<file path="src/rtl/wb_timer.sv">
// wb_timer: Wishbone responder for the RISC-V machine timer (mtime/mtimecmp),
// with a tick prescaler, a control register and a level timer interrupt.
module wb_timer #(
   parameter logic [15:0] PRESCALE_RST = 16'd0,
   parameter logic [63:0] MTIMECMP_RST = 64'hFFFF_FFFF_FFFF_FFFF
) (
   input  logic        i_clk,
   input  logic        i_reset,
   input  logic        i_wb_stb,
   input  logic [31:0] i_wb_addr,
   input  logic        i_wb_we,
   input  logic [31:0] i_wb_data,
   input  logic [2:0]  i_wb_sel,
   output logic [31:0] o_wb_data,
   output logic        o_wb_ack,
   output logic        o_wb_stall,
   output logic        o_irq
);

   localparam int unsigned DW = 32;
   localparam int unsigned TW = 64;
   localparam int unsigned PW = 16;

   localparam logic [2:0] A_MTIME_LO = 3'd0;
   localparam logic [2:0] A_MTIME_HI = 3'd1;
   localparam logic [2:0] A_CMP_LO   = 3'd2;
   localparam logic [2:0] A_CMP_HI   = 3'd3;
   localparam logic [2:0] A_CTRL     = 3'd4;
   localparam logic [2:0] A_PRESCALE = 3'd5;

   logic [TW-1:0] mtime, mtime_nxt;
   logic [TW-1:0] mtimecmp, mtimecmp_nxt;
   logic [DW-1:0] shadow, shadow_nxt;
   logic [PW-1:0] prescale, prescale_nxt;
   logic [PW-1:0] pcnt, pcnt_nxt;
   logic          ctrl_en, ctrl_en_nxt;
   logic          ctrl_irq_en, ctrl_irq_en_nxt;
   logic [DW-1:0] rdata_c;
   logic [3:0]    wmask;
   logic [2:0]    reg_sel;
   logic          accept, wr_en, rd_en, tick;
   logic          unused_bits;

   assign unused_bits = ^{i_wb_addr[31:5], i_wb_sel[2]};

   // Single outstanding request: the ack cycle is also the stall cycle.
   assign o_wb_stall = o_wb_ack;
   assign accept     = i_wb_stb && !o_wb_ack;
   assign reg_sel    = i_wb_addr[4:2];
   assign rd_en      = accept && !i_wb_we;
   assign wr_en      = accept && i_wb_we && (wmask != 4'b0000);
   assign tick       = ctrl_en && (pcnt == prescale);

   // Merge the enabled byte lanes of new data into an existing word.
   function automatic logic [DW-1:0] merge(input logic [DW-1:0] old_w,
                                           input logic [DW-1:0] new_w,
                                           input logic [3:0]    m);
      logic [DW-1:0] res;
      for (int i = 0; i < 4; i++) begin
         res[8*i +: 8] = m[i] ? new_w[8*i +: 8] : old_w[8*i +: 8];
      end
      return res;
   endfunction

   // Byte-lane mask from size and offset; misaligned accesses yield no lanes.
   always_comb begin
      wmask = 4'b0000;
      case (i_wb_sel[1:0])
         2'b00:   wmask = 4'b0001 << i_wb_addr[1:0];
         2'b01:   wmask = i_wb_addr[0] ? 4'b0000 :
                          (i_wb_addr[1] ? 4'b1100 : 4'b0011);
         default: wmask = (i_wb_addr[1:0] == 2'b00) ? 4'b1111 : 4'b0000;
      endcase
   end

   // Read mux over the pre-edge register contents.
   always_comb begin
      rdata_c = '0;
      case (reg_sel)
         A_MTIME_LO: rdata_c = mtime[31:0];
         A_MTIME_HI: rdata_c = shadow;
         A_CMP_LO:   rdata_c = mtimecmp[31:0];
         A_CMP_HI:   rdata_c = mtimecmp[63:32];
         A_CTRL:     rdata_c = {30'd0, ctrl_irq_en, ctrl_en};
         A_PRESCALE: rdata_c = {16'd0, prescale};
         default:    rdata_c = '0;
      endcase
   end

   // Next state: prescaled counting, with bus writes overriding the tick.
   always_comb begin
      mtime_nxt       = tick ? mtime + 64'd1 : mtime;
      pcnt_nxt        = !ctrl_en ? pcnt : (tick ? '0 : pcnt + 16'd1);
      mtimecmp_nxt    = mtimecmp;
      prescale_nxt    = prescale;
      ctrl_en_nxt     = ctrl_en;
      ctrl_irq_en_nxt = ctrl_irq_en;
      shadow_nxt      = (rd_en && reg_sel == A_MTIME_LO) ? mtime[63:32] : shadow;
      if (wr_en) begin
         case (reg_sel)
            A_MTIME_LO: mtime_nxt = {mtime[63:32], merge(mtime[31:0], i_wb_data, wmask)};
            A_MTIME_HI: mtime_nxt = {merge(mtime[63:32], i_wb_data, wmask), mtime[31:0]};
            A_CMP_LO:   mtimecmp_nxt = {mtimecmp[63:32], merge(mtimecmp[31:0], i_wb_data, wmask)};
            A_CMP_HI:   mtimecmp_nxt = {merge(mtimecmp[63:32], i_wb_data, wmask), mtimecmp[31:0]};
            A_CTRL: begin
               if (wmask[0]) begin
                  ctrl_en_nxt     = i_wb_data[0];
                  ctrl_irq_en_nxt = i_wb_data[1];
               end
            end
            A_PRESCALE: begin
               prescale_nxt = 16'(merge({16'd0, prescale}, i_wb_data, wmask));
               pcnt_nxt     = '0;
            end
            default: ;
         endcase
      end
   end

   // State and registered bus/interrupt outputs.
   always_ff @(posedge i_clk) begin
      if (!i_reset) begin
         mtime       <= '0;
         shadow      <= '0;
         mtimecmp    <= MTIMECMP_RST;
         prescale    <= PRESCALE_RST;
         pcnt        <= '0;
         ctrl_en     <= 1'b0;
         ctrl_irq_en <= 1'b0;
         o_wb_ack    <= 1'b0;
         o_wb_data   <= '0;
         o_irq       <= 1'b0;
      end else begin
         mtime       <= mtime_nxt;
         shadow      <= shadow_nxt;
         mtimecmp    <= mtimecmp_nxt;
         prescale    <= prescale_nxt;
         pcnt        <= pcnt_nxt;
         ctrl_en     <= ctrl_en_nxt;
         ctrl_irq_en <= ctrl_irq_en_nxt;
         o_wb_ack    <= accept;
         o_wb_data   <= rd_en ? rdata_c : '0;
         o_irq       <= ctrl_irq_en && (mtime >= mtimecmp);
      end
   end

endmodule

</file>
<file path="config.mk">
export PLATFORM = asap7
export DESIGN_NAME = wb_timer
export DESIGN_NICKNAME = d
export VERILOG_FILES = /design/src/rtl/wb_timer.sv
export SDC_FILE = /design/constraint.sdc
export NUM_CORES = 1
export LEC_CHECK = 0
export BUFFER_PORTS_ARGS = -buffer_cell BUFx2_ASAP7_75t_R
export CAP_MARGIN = 20
export CORE_MARGIN = 2
export CORE_UTILIZATION = 43
export CORNER = BC
export CTS_CLUSTER_DIAMETER = 40
export DETAILED_ROUTE_END_ITERATION = 10
export PLACE_DENSITY = 0.64
export RECOVER_POWER = 50
export SYNTH_ARGS = -nofsm -noshare
export SYNTH_HDL_FRONTEND = slang
export SYNTH_SLANG_ARGS = --single-unit
</file>
<file path="constraint.sdc">
# times in ps, capacitances in fF
create_clock -name i_clk -period 310 [get_ports i_clk]
set_input_delay 31 -clock i_clk [delete_from_list [all_inputs] [get_ports i_clk]]
set_output_delay 31 -clock i_clk [all_outputs]
set_load 0.5 [all_outputs]
</file>
==> flow_summary.ini, run 1 <==
[synthesis]
ys_types = 44
yosysSeqAreaShare_pct = 32.8
avgSynthCellArea_um2 = 0.122
synth_warnings = 1
synth-simple-area-share_pct = 22.0
yosys.area_share.xor_xnor_pct = 4.20
yosysMostFrequentCell = INVx1
synth_comb_area_leader = compound AO/OA/AOI/OAI gates
synth-compound-area-share_pct = 30.8
synth.top_cell.area_share_pct = 32.8
netlist_instances = 1666
syn_area_um2 = 202
yosysTopAreaCell = DFFHQNx1
ys_ff_latch = 228
yosys.area_share.adder_pct = 0.519
syn-num-nets = 1737
async_flop_share_pct = 0
synth_area_leaders = DFFHQNx1 (33%), OA211x2 (9.6%), NAND2x1 (8.1%)
ys.flop_type = DFFHQNx1
netlist_top_cells_count = INVx1 (232), DFFHQNx1 (228), NAND2x1 (187), OA211x2 (166), BUFx2 (118)

[drt]
drt-pass1-iter-count = 4
num_vias = 16233
drc = 0
initialDrtViolationCount = 479
drt-total-wl_mm = 5.52
wl_per_cell_um = 2.89
antenna_left = 0
viasPerCell = 8.50

[die]
dieWidth_um = 25.7
dieHeight_um = 25.7
dieArea_um2 = 660
num_rows = 79
core_um2 = 461
ios = 106
initial_core_util_pct = 43.9

[placed_design]
place_hpwl_mm = 4.13
gp_congestion = 0.612
portBuffers = 77
dp_cells = 1855

[clock_network]
h-tree-depth = 1
clock_path_buffers = 3
clkTransAtPathRegs_ps = 17
cts-root-buf = BUFx8
cts_buffers = 15
clock_latency_ps = 66
clock-sinks = 228
tritoncts = done

[timing]
final-setup-viol-count = 0
hold_viol = 0
worstMarginPinSlew_ps = 153
slew_headroom_pct = 52.3
hold_slack_ps = 1.99
rsz0062_at_grt = false
timing.final.crit_share_pct = 98.4
maxSlewViolCount = 0
finalClockSkew_ps = 6.82
fmax_mhz = 3280
setup_tns_ps = 0
min_period_ps = 305

[grt]
overflow = 0
grt_pass1_wl_mm = 8.17
grt_max_degree = 98
track_usage_pct = 9.56
grt_pass1_vias = 13953

[setup_path]
slowest_delay_ps = 50
slowest_stage = AND3x1
worstSetupEndpointType = register
critPathArrivalTime_ps = 359
crit_required_ps = 364
cp_cell_sequence = XOR2x2 > OR4x1 > OR5x1 > BUFx3 > NOR2x1 > AND3x1 > AND3x1 > OA211x2 > OA211x2
criticalPathCategory = reg2reg
reg2regPathDepth = 9
crit_path_max_fanout = 12
reg2reg_slack_ps = 5
startpoint_type = register

[layout]
stdcell_count = 1909
num_antenna_cells = 0
n_fill_cell = 2366
drive_gt1_share_pct = 36.2
final_core_util_pct = 47.5
area_delta_synth_final_pct = 8.21
fin_nets = 1814

[min_path]
hold_class = in2reg
whs_path_depth = 3

[outcome]
status = complete, no violations

[pwr]
vdd_drop_max_mv = 9.50
p_per_area_nw_per_um2 = 10700
p_leak_nw = 155

[flow_run]
maxCapViolCount = 0
cell families (layout without fill, tap and decap cells):
kind of cell | count (synthesis) | in the layout
and+or+nand+nor | 486 | 486
adders and majority gates | 8 | 8
AOI/OAI and AO/OA | 534 | 534
DFF | 228 | 228
buffers and inverters | 357 | 442
xor gates and xnor gates | 53 | 53
critical path, delay by kind of cell (launching register included):
| kind | cells | cell delay, ps |
|---|---|---|
| XOR/XNOR | 1 | 25 |
| AND/OR/NAND/NOR | 5 | 155 |
| flip-flops | 1 | 47 |
| buffers and inverters | 1 | 20 |
| AO/OA/AOI/OAI | 2 | 37 |
placed cells by master (no fill, tap or decap), types with 47 or more instances in the layout:
cell type	count
BUFx2	110
NAND2x1	187
BUFx3	72
OR2x2	49
OA21x2	79
INVx1	232
AO21x1	104
DFFHQNx1	228
OR3x1	47
OA211x2	166
state kept, by name, indices dropped and copies added (netlist names):
| signal | flops |
|---|---|
| o_wb_ack | 1 |
| prescale | 16 |
| pcnt | 16 |
| mtimecmp | 64 |
| ctrl_en | 1 |
| ctrl_irq_en | 1 |
| mtime | 64 |
| o_wb_data | 32 |
| o_irq | 1 |
| shadow | 32 |
per-stage QoR:
step,area [um2],setup WS [ps],total power [W]
2_1_floorplan,202,19.0,0.00133
3_3_place_gp,211,6.37,0.00139
3_5_place_dp,211,3.77,0.00139
4_1_cts,219,3.60,0.00235
5_1_grt,219,0.435,0.00239
6_report,219,5.02,0.00235
cell type report:
| cell class | count | area [um2] | area share (%) |
|---|---|---|---|
| clock buffer | 23 | 6.09 | 2.78 |
| timing repair buffer | 185 | 14.9 | 6.80 |
| multi-input combinational | 1081 | 117 | 53.2 |
| inverter | 232 | 10.1 | 4.63 |
| sequential | 228 | 66.5 | 30.3 |
| tap | 158 | 4.61 | 2.10 |
| clock inverter | 2 | 0.292 | 0.133 |
final timing paths:
kind	endpoint	start
min	mtime[30]$_SDFFE_PN0P_	i_wb_data[30]
min reg2reg	mtime[27]$_SDFFE_PN0P_	mtime[27]$_SDFFE_PN0P_
max reg2reg	mtime[60]$_SDFFE_PN0P_	pcnt[11]$_SDFF_PN0_
max	mtime[60]$_SDFFE_PN0P_	pcnt[11]$_SDFF_PN0_
where the power goes:
group          leakage [nW]  switching (W)  internal [W]  total [W]
combinational           114       0.000123     0.0000912   0.000214
clock                  6.26       0.000434      0.000557   0.000991
sequential             35.0      0.0000159       0.00113    0.00114
total                   155       0.000573       0.00178    0.00235
routing by layer:
metal	global-route usage (%)	wire, um	share of wire, %
M7	0	0	0
M6	0	0	0
M5	1.65	145	2.6
M4	2.04	580	11
M3	19.4	2680	49
M2	23.2	2120	38
what timing repair did:
action                                  4_1_cts  5_1_grt
endpoints found under the hold margin        32        1
gates cloned                                  0        0
hold buffers                                 26        1
resized for setup                             1        0
setup buffers                                 0        2
endpoints found under the setup margin        1        2
Note: power is estimated with default switching activity, not from simulation.
==> run 2, diff against run 1 <==
--- a/config.mk
+++ b/config.mk
@@ -7,13 +7,13 @@
 export LEC_CHECK = 0
 export BUFFER_PORTS_ARGS = -buffer_cell BUFx2_ASAP7_75t_R
 export CAP_MARGIN = 20
-export CORE_MARGIN = 2
-export CORE_UTILIZATION = 43
+export CORE_UTILIZATION = 61
 export CORNER = BC
 export CTS_CLUSTER_DIAMETER = 40
 export DETAILED_ROUTE_END_ITERATION = 10
-export PLACE_DENSITY = 0.64
+export PLACE_DENSITY = 0.84
 export RECOVER_POWER = 50
+export SETUP_SLACK_MARGIN = 10.0
 export SYNTH_ARGS = -nofsm -noshare
 export SYNTH_HDL_FRONTEND = slang
 export SYNTH_SLANG_ARGS = --single-unit
==> flow_summary.ini, run 2 (same netlist as run 1, synthesis figures left out) <==
[timing]
maxSlewViolCount = 0
slew_headroom_pct = 61.5
hold_slack_ps = 2.72
final-setup-viol-count = 0
hold_viol = 0
timing.final.crit_share_pct = 97.5
rsz0062_at_grt = true
setup_tns_ps = 0
fmax_mhz = 3310
finalClockSkew_ps = 6.91
min_period_ps = 302
worstMarginPinSlew_ps = 123
setup_slack_ps = 7.64

[drt]
viasPerCell = 8.61
num_vias = 16853
drc = 0
wl_m3_mm = 2.53
m4WireLength_um = 850
drt-total-wl_mm = 5.27
wl_per_cell_um = 2.69
initialDrtViolationCount = 549
wl_m2_mm = 1.72
drt-pass1-iter-count = 6
antenna_left = 0

[grt]
track_usage_pct = 15.0
overflow = 0
grt_pass1_vias = 14492
grt_pass1_wl_mm = 7.82
gr-usage-m2_pct = 35.0
busiest_layer = M2
grt_max_degree = 83
m4_usage_pct = 4.08
use_m3_pct = 30.5

[clock_network]
tritoncts = done
h-tree-depth = 1
clock_path_buffers = 3
clock-sinks = 228
cts-root-buf = BUFx4
ctsResizeCount = 0
clock_latency_ps = 77
cts_buffers = 28
clkTransAtPathRegs_ps = 12

[setup_path]
slowest_stage = OR5x1
criticalPathCategory = reg2reg
crit_path_max_fanout = 11
worstSetupEndpointType = register
critPathArrivalTime_ps = 364
crit_required_ps = 372
cp_cell_sequence = XOR2x2 > OR4x1 > OR5x1 > OR2x2 > OR4x1 > BUFx6f > OR5x1 > AO221x1 > AOI221x1
slowest_delay_ps = 45
startpoint_type = register

[placed_design]
place_hpwl_mm = 3.83
portBuffers = 77
gp_congestion = 0.631
placed_area_um2 = 210
pre_cts_slack_ps = 5.02

[layout]
final_cell_mix = INVx1 (232), DFFHQNx1 (228), NAND2x1 (187)
final_core_util_pct = 67.9
n_fill_cell = 1634
final_cell_area_um2 = 223
mostFrequentLayoutCell = INVx1
top_regs = mtime: 64 flops, mtimecmp: 64 flops
drive_gt1_share_pct = 38.6
fin_nets = 1882
num_antenna_cells = 0
area_delta_synth_final_pct = 10.0

[flow_run]
maxCapViolCount = 0

[die]
num_rows = 67
dieArea_um2 = 409
dieWidth_um = 20.2
ios = 106
dieHeight_um = 20.2
core_um2 = 328
initial_core_util_pct = 61.7

[min_path]
hold_class = in2reg

[pwr]
vdd_drop_max_mv = 3.64
p_per_area_nw_per_um2 = 10300
p_leak_nw = 158

[outcome]
status = complete, no violations
[run 2: cell count changes in the layout (fill, tap and decap cells not counted), sizes merged]
| cell | previous run | this run |
|---|---|---|
| INV | 234 | 232 |
| BUF | 208 | 282 |
[run 2: layer usage]
layer | vias up | share of wire (%)
M1 | 6149 | -
M2 | 8930 | 33
M3 | 1584 | 48
M4 | 184 | 16
M5 | 6 | 3.1
M6 | 0 | 0.15
M7 | - | 0
[run 2: final timing paths]
kind,depth (start not counted),end,slack [ps],from
worst max register to register,9,mtime[43]$_SDFFE_PN0P_,8,pcnt[3]$_SDFF_PN0_
worst min-delay path,4,mtime[34]$_SDFFE_PN0P_,3,i_wb_data[2]
worst min register to register,1,mtime[27]$_SDFFE_PN0P_,42,mtime[27]$_SDFFE_PN0P_
worst max-delay path,9,mtime[43]$_SDFFE_PN0P_,8,pcnt[3]$_SDFF_PN0_
[run 2: what timing repair did]
| action | 4_1_cts | 5_1_grt |
|---|---|---|
| endpoints found under the setup margin | 5 | 5 |
| hold buffers | 67 | 5 |
| setup buffers | 2 | 7 |
| endpoints found under the hold margin | 129 | 7 |
| pin swaps | 1 | 4 |
[run 2: cell type report]
| class | count | area (um2) | share of cell area, % |
|---|---|---|---|
| multi-input cells | 1081 | 117 | 52.3 |
| flip-flops and latches | 228 | 66.5 | 29.8 |
| repair buffers | 240 | 19.2 | 8.63 |
| inverters | 232 | 10.1 | 4.56 |
| clock buffers | 42 | 6.46 | 2.90 |
| well taps | 134 | 3.91 | 1.75 |
[run 2: power by group]
| group | switching [W] | internal, W |
|---|---|---|
| Combinational | 0.000126 | 0.0000999 |
| Clock | 0.000402 | 0.000523 |
| Sequential | 0.0000168 | 0.00113 |
| Total | 0.000545 | 0.00175 |
[run 2: worst max-delay path: cells and delay by family (launching register included)]
family                    cells  cell delay, ps
and+or+nand+nor               5             164
buffers and inverters         1              19
xor gates and xnor gates      1              23
AOI/OAI and AO/OA             2              34
DFF                           1              43
[run 2: metrics by stage]
step | std cells | total power (W)
after detailed placement | 1834 | 0.00138
final | 1957 | 0.00230
after global routing | 1957 | 0.00233
after floorplan | 1666 | 0.00133
after CTS | 1945 | 0.00229
after global placement | 1834 | 0.00138
==> run 3, diff against run 2 <==
--- a/config.mk
+++ b/config.mk
@@ -7,11 +7,11 @@
 export LEC_CHECK = 0
 export BUFFER_PORTS_ARGS = -buffer_cell BUFx2_ASAP7_75t_R
 export CAP_MARGIN = 20
-export CORE_UTILIZATION = 61
+export CORE_UTILIZATION = 50
 export CORNER = BC
 export CTS_CLUSTER_DIAMETER = 40
 export DETAILED_ROUTE_END_ITERATION = 10
-export PLACE_DENSITY = 0.84
+export PLACE_DENSITY = 0.72
 export RECOVER_POWER = 50
 export SETUP_SLACK_MARGIN = 10.0
 export SYNTH_ARGS = -nofsm -noshare
==> flow_summary.ini, run 3 (same netlist as run 1, synthesis figures left out) <==
[setup_path]
critPathTopFamily = simple AND/OR/NAND/NOR gates
cp_cell_sequence = XOR2x2 > OR4x1 > OR5x1 > OR2x2 > OR4x2 > BUFx6f > NOR2x1 > AND4x1 > OA31x2
criticalPathCategory = reg2reg
worstSetupEndpointType = register
critPathArrivalTime_ps = 365
crit_required_ps = 378
crit_buf_inv = 1
startpoint_type = register
slowest_delay_ps = 46
crit_path_max_fanout = 11
slowest_stage = OR5x1

[grt]
grt_pass1_wl_mm = 8.04
grt_max_degree = 75
gr-usage-m2_pct = 31.6
use_m3_pct = 26.1
track_usage_pct = 13.1
grt_pass1_vias = 14417
m4_usage_pct = 3.40
overflow = 0
busiest_layer = M2

[clock_network]
h-tree-depth = 1
clkTransAtPathRegs_ps = 13
clock_latency_ps = 77
clock_path_buffers = 3
tritoncts = done
cts_buffers = 28
clock-sinks = 228
cts-root-buf = BUFx4

[timing]
rsz0062_at_grt = true
timing.final.crit_share_pct = 95.7
hold_viol = 0
worstMarginPinSlew_ps = 143
finalClockSkew_ps = 5.30
min_period_ps = 297
slew_headroom_pct = 55.3
maxSlewViolCount = 0
final-setup-viol-count = 0
fmax_mhz = 3370
setup_slack_ps = 13.4

[layout]
area_delta_synth_final_pct = 11.3
regArea_um2 = 66.5
n_fill_cell = 2084
top_regs = mtime: 64 flops, mtimecmp: 64 flops
final_core_util_pct = 56.2
final_cell_mix = INVx1 (232), DFFHQNx1 (228), NAND2x1 (187)
num_antenna_cells = 0
mostFrequentLayoutCell = INVx1
stdcell_count = 1993
fin_nets = 1896
multi_input_area_um2 = 117
drive_gt1_share_pct = 39.4
final_cell_area_um2 = 225

[placed_design]
dp_cells = 1858
place_hpwl_mm = 3.96
pre_cts_slack_ps = -4.93
gp_congestion = 0.673
portBuffers = 77
placed_area_um2 = 212

[die]
core_um2 = 401
dieWidth_um = 22.1
ios = 106
dieArea_um2 = 489
initial_core_util_pct = 50.4
num_rows = 74
dieHeight_um = 22.1

[pwr]
p_per_area_nw_per_um2 = 10600
p_leak_nw = 160
finalPower_w = 0.00239
vdd_drop_max_mv = 4.97

[flow_run]
maxCapViolCount = 0

[min_path]
hold_class = in2reg

[drt]
drt-pass1-iter-count = 5
initialDrtViolationCount = 407
wl_m2_mm = 1.98
wl_m3_mm = 2.59
antenna_left = 0
drt-total-wl_mm = 5.45
wl_per_cell_um = 2.74
viasPerCell = 8.38
num_vias = 16698
drc = 0
m4WireLength_um = 741

[outcome]
status = complete, no violations
-- run 3: cell types whose count changed in the layout (fill, tap and decap cells not counted), moves of 2 or more --
cell	delta
BUFx2	+11
BUFx12	+3
BUFx4f	+5
BUFx3	+2
-- run 3: layout make-up --
type                       instances  share of cell area, %
tap                              148                   1.91
multi-input combinational       1081                   51.7
clock inverter                     2                  0.175
timing repair buffer             254                   9.00
clock buffer                      48                   3.21
inverter                         232                   4.50
sequential                       228                   29.5
-- run 3: per-layer routing --
| layer | part of all wire [%] | vias to the layer above |
|---|---|---|
| M3 | 48 | 1284 |
| M6 | 0 | 0 |
| M2 | 36 | 9074 |
| M5 | 2.6 | 0 |
| M4 | 14 | 155 |
| M1 | - | 6185 |
| M7 | 0 | - |
-- run 3: final timing paths --
path,start,to,slack (ps),depth (start not counted)
max,prescale[11]$_SDFFE_PN0P_,mtime[39]$_SDFFE_PN0P_,13,9
min,i_wb_data[0],mtimecmp[0]$_SDFFE_PN1P_,3,4
max reg2reg,prescale[11]$_SDFFE_PN0P_,mtime[39]$_SDFFE_PN0P_,13,9
min reg2reg,mtime[27]$_SDFFE_PN0P_,mtime[27]$_SDFFE_PN0P_,42,1
-- run 3: stage by stage --
step | hold slack, ps | TNS [ps]
after floorplan | 32.1 | 0
after global placement | 41.0 | -1.88
after detailed placement | 41.5 | -13.6
after CTS | 0.0371 | 0
after global routing | 0.302 | 0
final | 3.32 | 0
-- run 3: worst reg2reg max path, stage by stage, from the launching register on --
cell      delay (ps)
DFFHQNx1          42
XOR2x2            21
OR4x1             26
OR5x1             46
OR2x2             29
OR4x2             45
BUFx6f            24
NOR2x1            10
AND4x1            24
OA31x2            22
-- run 3: timing repair --
item,in CTS,in global routing
hold buffers,74,8
setup buffers,1,2
cloned,0,0
endpoints found under the setup margin,12,3
gates resized for setup,1,0
pin swaps,1,1
hold endpoints to repair,133,11
-- run 3: power breakdown --
part	internal [W]	switching (W)	total (W)
Clock	0.000583	0.000430	0.00101
Combinational	0.000104	0.000129	0.000233
Sequential	0.00113	0.0000152	0.00115
